### src/rtl/pc_pkg.sv
// Shared definitions for the program-counter generator and its target calculator.
package pc_pkg;

    // Fetch-side PC generator states; encoding is fixed so other blocks can decode it.
    typedef enum logic [1:0] {
        ST_IDLE  = 2'd0,
        ST_RUN   = 2'd1,
        ST_FAULT = 2'd2,
        ST_HALT  = 2'd3
    } pc_state_e;

    // Default alignment and the number of low PC bits it constrains.
    localparam int unsigned DEFAULT_ALIGN = 4;
    localparam int unsigned ALIGN_BITS    = $clog2(DEFAULT_ALIGN);

    // Number of low address bits that must be zero for a given alignment.
    function automatic int unsigned align_bits_f(input int unsigned align);
        return $clog2(align);
    endfunction

    // True when align is a non-zero power of two.
    function automatic bit is_pow2_f(input int unsigned align);
        return (align != 0) && ((align & (align - 1)) == 0);
    endfunction

    // True when value is a multiple of align (align assumed a power of two).
    function automatic bit is_aligned_f(input longint unsigned value, input int unsigned align);
        return (value & longint'(align - 1)) == 0;
    endfunction

endpackage

### src/rtl/pc_target_calc.sv
// Redirect target computation: absolute or PC-relative, plus misalignment flag.
// Kept standalone because the branch unit shares the same arithmetic.
module pc_target_calc
    import pc_pkg::*;
#(
    parameter int unsigned XLEN       = 32,
    parameter int unsigned ALIGN_BITS = 2
) (
    input  logic [XLEN-1:0] pc_i,
    input  logic            redir_rel_i,
    input  logic [XLEN-1:0] redir_tgt_i,
    output logic [XLEN-1:0] tgt_o,
    output logic            misaligned_o
);

    // Mask of the low bits that must be zero; empty when ALIGN_BITS is 0.
    localparam logic [XLEN-1:0] ALIGN_MASK = XLEN'((64'd1 << ALIGN_BITS) - 64'd1);

    // Select the target and flag it when any constrained low bit is set; the
    // addition wraps naturally at XLEN bits.
    always_comb begin
        tgt_o        = redir_rel_i ? (pc_i + redir_tgt_i) : redir_tgt_i;
        misaligned_o = |(tgt_o & ALIGN_MASK);
    end

endmodule

### src/rtl/pc_gen_unit.sv
// Program-counter generator for the fetch stage: valid/ready PC handshake,
// absolute/relative redirects, misaligned-target fault with trap vectoring,
// and a level-sensitive halt.
module pc_gen_unit
    import pc_pkg::*;
#(
    parameter int unsigned    XLEN      = 32,
    parameter logic [XLEN-1:0] RESET_VEC = XLEN'(32'h0000_0000),
    parameter logic [XLEN-1:0] TRAP_VEC  = XLEN'(32'h0000_0100),
    parameter int unsigned    INC_BY    = 4,
    parameter int unsigned    ALIGN     = 4
) (
    input  logic            clk_i,
    input  logic            rst_i,
    input  logic            en_i,
    input  logic            redir_valid_i,
    input  logic            redir_rel_i,
    input  logic [XLEN-1:0] redir_tgt_i,
    input  logic            pc_ready_i,
    input  logic            fault_ack_i,
    input  logic            halt_i,
    output logic [XLEN-1:0] pc_o,
    output logic            pc_valid_o,
    output logic            fault_o,
    output logic [XLEN-1:0] epc_o,
    output logic            halted_o
);

    localparam int unsigned ALIGN_BITS_L = align_bits_f(ALIGN);

    // Reject illegal parameter combinations at elaboration time.
    if (!is_pow2_f(ALIGN) || !is_aligned_f(64'(RESET_VEC), ALIGN) ||
        !is_aligned_f(64'(TRAP_VEC), ALIGN) || !is_aligned_f(64'(INC_BY), ALIGN) ||
        XLEN == 0 || XLEN > 64) begin : g_bad_params
        $fatal(1, "pc_gen_unit: illegal XLEN/ALIGN/RESET_VEC/TRAP_VEC/INC_BY");
    end

    pc_state_e       state_q, state_d;
    logic [XLEN-1:0] pc_q, pc_d;
    logic            pc_valid_q, pc_valid_d;
    logic            fault_q, fault_d;
    logic [XLEN-1:0] epc_q, epc_d;
    logic            halted_q, halted_d;

    logic [XLEN-1:0] tgt;
    logic            tgt_misaligned;

    pc_target_calc #(
        .XLEN       (XLEN),
        .ALIGN_BITS (ALIGN_BITS_L)
    ) u_target_calc (
        .pc_i         (pc_q),
        .redir_rel_i  (redir_rel_i),
        .redir_tgt_i  (redir_tgt_i),
        .tgt_o        (tgt),
        .misaligned_o (tgt_misaligned)
    );

    // Next-state and next-output logic; with en_i low everything holds.
    always_comb begin
        // NOTE: every _d gets its hold value first so no path leaves one unassigned, which would infer a latch.
        state_d    = state_q;
        pc_d       = pc_q;
        pc_valid_d = pc_valid_q;
        fault_d    = fault_q;
        epc_d      = epc_q;
        halted_d   = halted_q;

        if (en_i) begin
            unique case (state_q)
                ST_IDLE: begin
                    state_d    = ST_RUN;
                    pc_valid_d = 1'b1;
                end

                ST_RUN: begin
                    if (redir_valid_i && !tgt_misaligned) begin
                        // Redirect wins over the handshake; an unaccepted PC is dropped.
                        pc_d = tgt;
                    end else if (redir_valid_i) begin
                        epc_d      = tgt;
                        fault_d    = 1'b1;
                        pc_valid_d = 1'b0;
                        state_d    = ST_FAULT;
                    end else begin
                        if (pc_ready_i) begin
                            pc_d = pc_q + XLEN'(INC_BY);
                        end
                        // A PC accepted in the halting cycle still advances.
                        if (halt_i) begin
                            pc_valid_d = 1'b0;
                            halted_d   = 1'b1;
                            state_d    = ST_HALT;
                        end
                    end
                end

                ST_FAULT: begin
                    if (fault_ack_i) begin
                        pc_d       = TRAP_VEC;
                        fault_d    = 1'b0;
                        pc_valid_d = 1'b1;
                        state_d    = ST_RUN;
                    end
                end

                ST_HALT: begin
                    if (!halt_i) begin
                        halted_d   = 1'b0;
                        pc_valid_d = 1'b1;
                        state_d    = ST_RUN;
                    end
                end

                default: begin
                    state_d = ST_IDLE;
                end
            endcase
        end
    end

    // State registers with synchronous reset.
    always_ff @(posedge clk_i) begin
        // NOTE: non-blocking assignments make every register sample the pre-edge values, avoiding simulation races.
        if (rst_i) begin
            state_q    <= ST_IDLE;
            pc_q       <= RESET_VEC;
            pc_valid_q <= 1'b0;
            fault_q    <= 1'b0;
            epc_q      <= '0;
            halted_q   <= 1'b0;
        end else begin
            state_q    <= state_d;
            pc_q       <= pc_d;
            pc_valid_q <= pc_valid_d;
            fault_q    <= fault_d;
            epc_q      <= epc_d;
            halted_q   <= halted_d;
        end
    end

    assign pc_o       = pc_q;
    assign pc_valid_o = pc_valid_q;
    assign fault_o    = fault_q;
    assign epc_o      = epc_q;
    assign halted_o   = halted_q;

endmodule

### config.mk
export PLATFORM = asap7
export DESIGN_NAME = pc_gen_unit
export DESIGN_NICKNAME = d
export VERILOG_FILES = /design/src/rtl/pc_pkg.sv /design/src/rtl/pc_target_calc.sv /design/src/rtl/pc_gen_unit.sv
export SDC_FILE = /design/constraint.sdc
export NUM_CORES = 1
export LEC_CHECK = 0
export BUFFER_PORTS_ARGS = -buffer_cell BUFx2_ASAP7_75t_R
export CAP_MARGIN = 20
export CELL_PAD_IN_SITES_DETAIL_PLACEMENT = 1
export CELL_PAD_IN_SITES_GLOBAL_PLACEMENT = 1
export CORE_ASPECT_RATIO = 0.7
export CORE_MARGIN = 1
export CORE_UTILIZATION = 44
export CORNER = BC
export DETAILED_ROUTE_END_ITERATION = 12
export GPL_ROUTABILITY_DRIVEN = 0
export PLACE_DENSITY = 0.78
export SKIP_CTS_REPAIR_TIMING = 1
export SYNTH_ARGS = -nofsm -noshare
export SYNTH_HDL_FRONTEND = slang
export SYNTH_SLANG_ARGS = --single-unit
### constraint.sdc
# times in ps, capacitances in fF
create_clock -name clk_i -period 440 [get_ports clk_i]
set_input_delay 0 -clock clk_i [delete_from_list [all_inputs] [get_ports clk_i]]
set_output_delay 0 -clock clk_i [all_outputs]
set_load 2 [all_outputs]
==> flow_metrics.tcl, run 1 <==
set metrics [dict create \
    crit_top_cell "OR3x2" \
    synth-async-reset-ratio_pct 0 \
    setup_ws_ps 57.7 \
    cp_top_family "simple AND/OR/NAND/NOR gates" \
    max_stage_delay_ps 57 \
    synth_cell_types 45 \
    num-fill-cells 1583 \
    drtAntennaViolNets 0 \
    hold_viol_final 0 \
    gr-usage-all-layers_pct 10.8 \
    status "completed" \
    dr.pass1.iters 4 \
    min_to "epc_o[8]" \
    fin_setup_tns_ps 0 \
    syn_area_um2 94.7 \
    cp.arrival_ps 431 \
    cts_root_buf "BUFx4" \
    wl_m4_um 252 \
    p_leak_nw 79.2 \
    path_depth 11 \
    totalWireLength_um 2590 \
    nets 982 \
    hold_depth 4 \
    syn_inst 817 \
    clk_path_buf_depth 2 \
    clock_sinks 67 \
    dieArea_um2 279 \
    final_layout_size_suffix_gt1_share_pct 51.4 \
    cts_inserted_buffers 9 \
    cp-start-kind "flip-flop" \
    worst_ep_required_time_ps 488 \
    ys_seq_elements 67 \
    fin_skew_ps 3.71 \
    r2r-end "pc_o[31]" \
    coreArea_um2 213 \
    avgSynthCellArea_um2 0.116 \
    ir_worst_vdd_v 0.00265 \
    ys_seq_area_share_pct 20.6 \
    synthFlopType "DFFHQNx1" \
    multi_input_area_um2 67.2 \
    post_dp_cell_area_um2 101 \
    dpl.hpwl_um 1940 \
    path_cells "OR5x2 -> OR3x2 -> OR3x2 -> OR3x2 -> OR4x2 -> OR3x2 -> OR3x2 -> OR3x2 -> XNOR2x1 -> AO21x1 -> OA21x2" \
    fp-row-count 45 \
    n_antenna_cell 0 \
    area_delta_synth_final_pct 13.4 \
    wl_m2_um 1140 \
    slew_viol_final 0 \
    wl_m3_um 1140 \
    max-cap-violations 0 \
    critPathBufInv 0 \
    tightest_slew_ps 168 \
    final_area_um2 107 \
    clk_pin_slew_ps 19 \
    start_util_pct 44.5 \
    finalSetupViolations 0 \
    num_vias 8190 \
    path_max_fanout 9 \
    io_buffer_count 104 \
    drc 0 \
    timing.final.crit_share_pct 86.9 \
    end_kind "flip-flop" \
    grt_first_pass_wirelength_um 3790 \
    min_period_ps 382 \
    regArea_um2 19.5 \
    cp_slowest_cell "DFFHQNx1" \
    post-place-ws_ps 60.3 \
    die_x_um 19.5 \
    slew_headroom_pct 47.4 \
    io_pins 107 \
    r2r_slack_ps 58 \
    cts_tree "done" \
    fmax_ghz 2.62 \
    grt_pass1_vias 7089 \
    grt_overflow_total 0 \
    r2r_cells 11 \
    hold_slack_ps 1.51 \
    rsz0062_at_grt "false" \
    power.density_nw_per_um2 5470 \
    min_path_type "primary input to flip-flop" \
    r2r-start "pc_o[2]" \
    grt_max_degree 36 \
    clock_latency_ps 49 \
    post_drt_wl_per_cell_um 2.50 \
    die_h_um 14.3 \
    criticalPathCategory "flip-flop to flip-flop" \
    hold_start "redir_tgt_i[8]" \
    drt-initial-drc-count 174 \
    cts_max_level 3 \
    synth_warnings 1 \
    via_per_inst 7.90 \
]
cell usage in the layout (no fill, tap or decap), types with 5 or more instances in the layout:
cell	netlist	layout
AND2x2	84	84
AND3x1	25	25
AND4x1	9	9
AO21x1	80	80
AO221x1	14	14
AO22x1	5	5
AO32x1	16	16
AOI211x1	7	7
AOI21x1	20	20
BUFx2	48	161
BUFx3	3	6
BUFx4	0	9
DFFHQNx1	67	67
INVx1	88	88
MAJx2	12	12
NAND2x1	44	44
NOR2x1	22	22
OA211x2	39	39
OA21x2	48	48
OAI21x1	14	14
OR2x2	21	21
OR3x1	22	22
OR3x2	7	7
OR4x1	6	6
XNOR2x2	73	73
Yosys cell counts (all sizes together), types with 9 or more instances:
| cell type | count | area (um^2) |
|---|---|---|
| OA211 | 39 | 4.55 |
| OAI21 | 14 | 1.63 |
| AO21 | 80 | 7.00 |
| OA21 | 48 | 4.90 |
| DFFHQN | 67 | 19.5 |
| OR3 | 31 | 2.90 |
| NAND2 | 44 | 3.85 |
| AND4 | 9 | 0.919 |
| BUF | 53 | 4.05 |
| MAJ | 12 | 1.57 |
| INV | 88 | 3.85 |
| AOI21 | 20 | 2.33 |
| OR2 | 23 | 2.07 |
| AND2 | 84 | 7.35 |
| AO221 | 14 | 2.04 |
| AO32 | 16 | 1.87 |
| AND3 | 25 | 2.19 |
| XNOR2 | 74 | 11.9 |
| NOR2 | 22 | 1.92 |
worst register-to-register path, delay by kind of cell, from the launching register on:
| kind | cells | stage delay, ps |
|---|---|---|
| flip-flops | 1 | 57 |
| AO/OA/AOI/OAI | 2 | 32 |
| XOR/XNOR | 1 | 16 |
| AND/OR/NAND/NOR | 8 | 277 |
final cells by class:
class                           count  area share [%]
Timing Repair Buffer              166            11.4
Inverter                           88            3.58
Clock inverter                      4           0.339
Tie cell                            2          0.0815
Multi-Input combinational cell    608            62.6
Sequential cell                    67            18.2
Clock buffer                       12            1.44
Tap cell                           90            2.44
flip-flops by register name (all words and copies together) (netlist names):
name	count
halted_o	1
state_q	2
fault_o	1
pc_o	30
pc_valid_o	1
epc_o	32
report_power, final:
group	switching [mW]	leakage [nW]	internal [mW]	total (mW)
Clock	0.101	1.55	0.0936	0.195
Sequential	0.00637	11.0	0.239	0.245
Combinational	0.0762	66.7	0.0713	0.148
Total	0.184	79.2	0.404	0.587
metrics by stage:
step	power (mW)	instances	utilization [%]
6_report	0.587	1037	50.5
3_3_place_gp	0.389	965	47.7
3_5_place_dp	0.390	965	47.7
4_1_cts	0.576	981	48.6
2_1_floorplan	0.360	818	-
5_1_grt	0.600	1037	50.5
how the worst max path moves through the flow:
stage          endpoint  slack, ps     from
4_1_cts        pc_o[31]         63  pc_o[2]
2_1_floorplan  pc_o[31]         75  pc_o[5]
3_3_place_gp   pc_o[31]         62  pc_o[2]
3_5_place_dp   pc_o[31]         60  pc_o[2]
5_1_grt        pc_o[31]         52  pc_o[2]
6_report       pc_o[31]         58  pc_o[2]
cell families (layout without fill, tap and decap cells):
kind of cell	after synthesis	count (layout)	synth area share (%)
fa+ha+maj	12	12	1.66
xor+xnor	74	74	12.6
buf+inv	141	270	8.35
simple gates	258	258	25.0
flops	67	67	20.6
other cells	1	2	0.0462
compound gates	264	264	31.8
layer usage:
layer | global-route usage, % | share of wire [%] | vias up
M1 | - | - | 3096
M2 | 27.9 | 44 | 4525
M3 | 19.4 | 44 | 498
M4 | 3.22 | 9.7 | 71
M5 | 2.06 | 2.2 | 0
M6 | 0 | 0 | 0
M7 | 0 | 0 | -
No activity file was read; power rests on OpenSTA's default activity.
==> run 2, diff against run 1 <==
--- a/config.mk
+++ b/config.mk
@@ -13,6 +13,7 @@
 export CORE_MARGIN = 1
 export CORE_UTILIZATION = 44
 export CORNER = BC
+export CTS_BUF_LIST = BUFx4_ASAP7_75t_R BUFx8_ASAP7_75t_R BUFx16f_ASAP7_75t_R
 export DETAILED_ROUTE_END_ITERATION = 12
 export GPL_ROUTABILITY_DRIVEN = 0
 export PLACE_DENSITY = 0.78
==> run 2 against run 1 <==
  * Sequential power hardly changed
  * Die area stayed put
  * Combinational power hardly changed
  * Sequential cell count stayed put
  * Via count is 0.39% higher
  * Largest cell class unchanged
  * Largest power group unchanged
==> flow_metrics.tcl, run 2 (same netlist as run 1, synthesis figures left out) <==
set metrics [dict create \
    die_x_um 19.5 \
    cp-start-kind "flip-flop" \
    gr-usage-all-layers_pct 10.8 \
    die_h_um 14.3 \
    hold_slack_ps 1.63 \
    crit_top_cell "OR3x2" \
    start_util_pct 44.5 \
    io_pins 107 \
    drc 0 \
    final_cell_mix "BUFx2 (160), INVx1 (88), AND2x2 (84)" \
    post_drt_wl_per_cell_um 2.50 \
    r2r-start "pc_o[2]" \
    path_max_fanout 9 \
    via_per_inst 7.93 \
    max_stage_delay_ps 56 \
    min_period_ps 383 \
    coreArea_um2 213 \
    final_layout_size_suffix_gt1_share_pct 51.4 \
    p_total_mw 0.585 \
    num_vias 8222 \
    hold_viol_final 0 \
    io_buffer_count 104 \
    post-place-ws_ps 60.3 \
    clock_latency_ps 50 \
    final_core_util_pct 50.5 \
    critPathBufInv 0 \
    cp_slowest_cell "DFFHQNx1" \
    min_path_type "primary input to flip-flop" \
    nets 982 \
    timing.final.crit_share_pct 87.1 \
    status "completed" \
    criticalPathCategory "flip-flop to flip-flop" \
    tightest_slew_ps 168 \
    grt_max_degree 36 \
    cts_root_buf "BUFx4" \
    p_leak_nw 79.2 \
    final_common_cell "BUFx2" \
    clk_pin_slew_ps 20 \
    finalSetupViolations 0 \
    grt_first_pass_wirelength_um 3790 \
    cts_inserted_buffers 9 \
    grt_pass1_vias 7072 \
    cp_top_family "simple AND/OR/NAND/NOR gates" \
    end_kind "flip-flop" \
    dr.pass1.iters 4 \
    drt-initial-drc-count 181 \
    clock_sinks 67 \
    largest_reg_flops 32 \
    grt_overflow_total 0 \
    fin_setup_tns_ps 0 \
    dpl.hpwl_um 1940 \
    rsz0062_at_grt "false" \
    path_cells "OR5x2 -> OR3x2 -> OR3x2 -> OR3x2 -> OR4x2 -> OR3x2 -> OR3x2 -> OR3x2 -> XNOR2x1 -> AO21x1 -> OA21x2" \
    cts_tree "done" \
    totalWireLength_um 2590 \
    slew_headroom_pct 47.5 \
    worst_ep_required_time_ps 488 \
    fp-row-count 45 \
    n_antenna_cell 0 \
    clk_path_buf_depth 2 \
    worstSetupStartpoint "pc_o[2]" \
    ir_worst_vdd_v 0.00213 \
    cp.arrival_ps 431 \
    dieArea_um2 279 \
    fin_skew_ps 4.05 \
    area_delta_synth_final_pct 13.4 \
    hold_start "redir_tgt_i[8]" \
    drtAntennaViolNets 0 \
    setup_ws_ps 56.9 \
    slew_viol_final 0 \
    cts_max_level 3 \
    max-cap-violations 0 \
    power.density_nw_per_um2 5450 \
    fmax_ghz 2.61 \
]
==> run 2: layout make-up <==
cell class | count | area [um^2]
Sequential cell | 67 | 19.5
Fill cell | 1581 | 105
Inverter | 88 | 3.85
Timing Repair Buffer | 166 | 12.2
Clock buffer | 12 | 1.52
Multi-Input combinational cell | 608 | 67.2
Clock inverter | 4 | 0.365
Tie cell | 2 | 0.0875
Tap cell | 90 | 2.62
==> run 2: path summary, 6_finish.rpt <==
| kind | to | slack [ps] | cells after the start |
|---|---|---|---|
| worst max-delay path | pc_o[31] | 57 | 11 |
| worst min-delay path | epc_o[8] | 2 | 4 |
| worst max register to register | pc_o[31] | 57 | 11 |
| worst min register to register | epc_o[9] | 43 | 1 |
==> run 2: tightest hold or removal path, delay by kind of cell <==
family,cells,cell delay [ps]
compound gates,1,23
xor+xnor,1,19
buf+inv,1,14
simple gates,1,6
==> run 2: through the flow <==
step / instances / area, um^2
after floorplan: 818 / 94.7
after CTS: 981 / 103
final: 1037 / 107
after detailed placement: 965 / 101
after global routing: 1037 / 107
after global placement: 965 / 101
==> run 2: metal layers <==
metal / share of wire [%] / routed length (um) / up-vias / global-route usage, %
M7: 0.039 / 1 / - / 0
M1: - / - / 3096 / -
M4: 9.5 / 246 / 69 / 3.19
M2: 44 / 1150 / 4566 / 28.0
M5: 2.1 / 55 / 2 / 2.06
M3: 44 / 1140 / 487 / 19.4
M6: 0 / 0 / 2 / 0
==> run 2: power breakdown <==
group          internal (mW)  switching (mW)
combinational         0.0713          0.0763
clock                 0.0909           0.101
sequential             0.239         0.00630
total                  0.401           0.184
==> run 3, diff against run 2 <==
--- a/config.mk
+++ b/config.mk
@@ -5,6 +5,7 @@
 export SDC_FILE = /design/constraint.sdc
 export NUM_CORES = 1
 export LEC_CHECK = 0
+export ABC_AREA = 1
 export BUFFER_PORTS_ARGS = -buffer_cell BUFx2_ASAP7_75t_R
 export CAP_MARGIN = 20
 export CELL_PAD_IN_SITES_DETAIL_PLACEMENT = 1
@@ -14,9 +15,10 @@
 export CORE_UTILIZATION = 44
 export CORNER = BC
 export CTS_BUF_LIST = BUFx4_ASAP7_75t_R BUFx8_ASAP7_75t_R BUFx16f_ASAP7_75t_R
+export CTS_CLUSTER_SIZE = 30
 export DETAILED_ROUTE_END_ITERATION = 12
 export GPL_ROUTABILITY_DRIVEN = 0
-export PLACE_DENSITY = 0.78
+export PLACE_DENSITY = 0.77
 export SKIP_CTS_REPAIR_TIMING = 1
 export SYNTH_ARGS = -nofsm -noshare
 export SYNTH_HDL_FRONTEND = slang
==> run 3 against run 2 <==
  * The run now ends with hold timing unresolved
  * Utilization down 2.5 points
  * Combinational power is 50% higher
  * Register-to-register slack better by 88 ps
  * Clock-buffer cell count is 1 higher
  * Sequential power up 2%
  * Area after synthesis rose by 23%
  * Power increased by 11%
  * Sequential cell count stayed put
  * Non-clock buffer count is 26 lower
  * Via count is 8.8% higher
  * Die area increased by 20%
  * Critical path type unchanged
  * Critical endpoint is now pc_o[7]
  * Highest routed layer is now M5
==> flow_metrics.tcl, run 3 <==
set metrics [dict create \
    status "finished, violations left" \
    violations "hold timing" \
    yosys-top-cells-count "NAND2x1 (137), INVx1 (126), AOI21x1 (119), NOR2x1 (110), OAI21x1 (85)" \
    dieArea_um2 334 \
    wl_m2_um 1400 \
    cp_top_family "buffers and inverters" \
    clock_sinks 67 \
    gr-usage-all-layers_pct 10.9 \
    die_h_um 15.6 \
    drtAntennaViolNets 0 \
    timing.final.crit_share_pct 67.1 \
    grt_overflow_total 0 \
    cp_slowest_cell "DFFHQNx1" \
    cts_root_buf "BUFx4" \
    totalWireLength_um 3030 \
    criticalPathCategory "flip-flop to flip-flop" \
    post-place-ws_ps 169 \
    final_cell_mix "NAND2x1 (137), BUFx2 (133), INVx1 (126)" \
    ir_worst_vdd_v 0.00191 \
    start_util_pct 44.4 \
    drc 0 \
    cts_inserted_buffers 9 \
    synthFlopType "DFFHQNx1" \
    grt_pass1_vias 8101 \
    yosysTopAreaCell "DFFHQNx1" \
    internal_power_mw 0.427 \
    max-cap-violations 0 \
    n_antenna_cell 0 \
    power.density_nw_per_um2 5180 \
    via_per_inst 7.18 \
    post_drt_wl_per_cell_um 2.43 \
    io_pins 107 \
    drt-initial-drc-count 173 \
    coreArea_um2 262 \
    tightest_slew_ps 205 \
    fin_skew_ps 3.74 \
    fp-row-count 50 \
    num_vias 8943 \
    wl_m3_um 1250 \
    max_stage_delay_ps 52 \
    synth-async-reset-ratio_pct 0 \
    post_dp_cell_area_um2 122 \
    min_period_ps 295 \
    final_area_um2 126 \
    ys_seq_elements 67 \
    swShare_pct 34.4 \
    grt_max_degree 36 \
    area_delta_synth_final_pct 8.07 \
    wl_m4_um 314 \
    p_sw_mw 0.224 \
    hold_viol_final 3 \
    io_buffer_count 104 \
    cts_tree "done" \
    worst_ep_required_time_ps 473 \
    hold_slack_ps -0.378 \
    nets 1182 \
    end_kind "flip-flop" \
    largest_reg_flops 32 \
    p_clk_share_pct 27.4 \
    synth_most_common_cell "NAND2x1" \
    synth_top_area_share_pct 16.8 \
    final_common_cell "NAND2x1" \
    clock_latency_ps 47 \
    dr.pass1.iters 4 \
    cp-start-kind "flip-flop" \
    clk_path_buf_depth 2 \
    path_cells "INVx3 -> NOR2x1 -> INVx1 -> OA21x2 -> BUFx2 -> NAND2x1 -> NOR2x1 -> AND2x2 -> INVx3 -> AO21x1 -> AO21x1 -> AOI21x1" \
    ys_seq_area_share_pct 16.8 \
    yosys-top-cells-area "DFFHQNx1 (17%), AOI21x1 (12%), NAND2x1 (10%)" \
    cp.arrival_ps 328 \
    final_layout_size_suffix_gt1_share_pct 36.0 \
    comb_power_share_pct 34.2 \
    synth_warnings 1 \
    grt_first_pass_wirelength_um 4560 \
    finalSetupViolations 0 \
    rsz0062_at_grt "false" \
    avgSynthCellArea_um2 0.111 \
    fin_setup_tns_ps 0 \
    p_leak_nw 87.7 \
    die_x_um 21.4 \
    seq_power_share_pct 38.5 \
    setup_ws_ps 145 \
    dpl.hpwl_um 2550 \
    slew_viol_final 0 \
    critPathBufInv 4 \
    path_max_fanout 16 \
    min_path_type "primary input to flip-flop" \
    cts_max_level 3 \
    syn_area_um2 116 \
    clk_pin_slew_ps 17 \
    syn_inst 1048 \
    synth_cell_types 38 \
    fmax_ghz 3.39 \
    slew_headroom_pct 35.8 \
]
==> run 3: cell count changes in the layout (fill, tap and decap cells not counted), sizes merged, moves of 61 or more <==
cell	change
AND2	-61
NAND2	+104
INV	+71
XOR2	+72
OAI21	+71
NOR2	+100
AOI21	+99
==> run 3: layer usage <==
metal	vias up	part of all wire, %	GRT usage, %
M1	3491	-	-
M2	4894	46	30.0
M3	478	41	18.5
M4	80	10	2.83
M5	0	2.2	1.84
M6	0	0	0
M7	-	0	0
==> run 3: cell families (layout without fill, tap and decap cells) <==
kind of cell,Yosys count,after routing,synth area share [%]
compound gates,337,337,31.8
xor+xnor,95,95,13.2
fa+ha+maj,1,1,0.113
buf+inv,220,316,11.5
flops,67,67,16.8
other cells,1,2,0.0376
simple gates,327,327,26.6
==> run 3: final timing paths <==
check	cells past startpoint	slack, ps	from	to
setup / recovery	12	145	state_q[0]	pc_o[7]
hold / removal	4	-0.4	redir_tgt_i[21]	epc_o[21]
setup reg to reg	12	145	state_q[0]	pc_o[7]
hold reg to reg	1	36	epc_o[2]	epc_o[2]
==> run 3: layout make-up <==
class | count | area, um^2
clock buffers | 13 | 1.69
clock inverters | 1 | 0.0583
fillers | 1923 | 136
inverters | 162 | 7.80
multi-input cells | 760 | 83.3
flip-flops and latches | 67 | 19.5
well taps | 100 | 2.92
tie cells | 2 | 0.0875
repair buffers | 140 | 10.3
==> run 3: metrics by stage <==
stage / std cells / total power [mW] / hold WS, ps / util (%)
final: 1245 / 0.651 / -0.378 / 48.0
after global routing: 1245 / 0.668 / 0.0381 / 48.0
after CTS: 1216 / 0.647 / -32.0 / 47.2
after detailed placement: 1202 / 0.475 / 18.5 / 46.5
after global placement: 1202 / 0.474 / 18.4 / 46.5
after floorplan: 1049 / 0.441 / 5.57 / -
==> run 3: worst register-to-register path, stage by stage (launching register included) <==
cell	delay, ps
DFFHQNx1	52
INVx3	15
NOR2x1	15
INVx1	18
OA21x2	19
BUFx2	15
NAND2x1	8
NOR2x1	14
AND2x2	37
INVx3	33
AO21x1	29
AO21x1	19
AOI21x1	10
==> run 3: power by group through the flow <==
| stage | Sequential [mW] | Clock (mW) | Combinational, mW |
|---|---|---|---|
| 5_1_grt | 0.251 | 0.185 | 0.232 |
| 3_5_place_dp | 0.259 | 0 | 0.216 |
| 6_report | 0.251 | 0.178 | 0.222 |
| 4_1_cts | 0.251 | 0.180 | 0.217 |
| 2_1_floorplan | 0.255 | 0 | 0.186 |
| 3_3_place_gp | 0.259 | 0 | 0.215 |
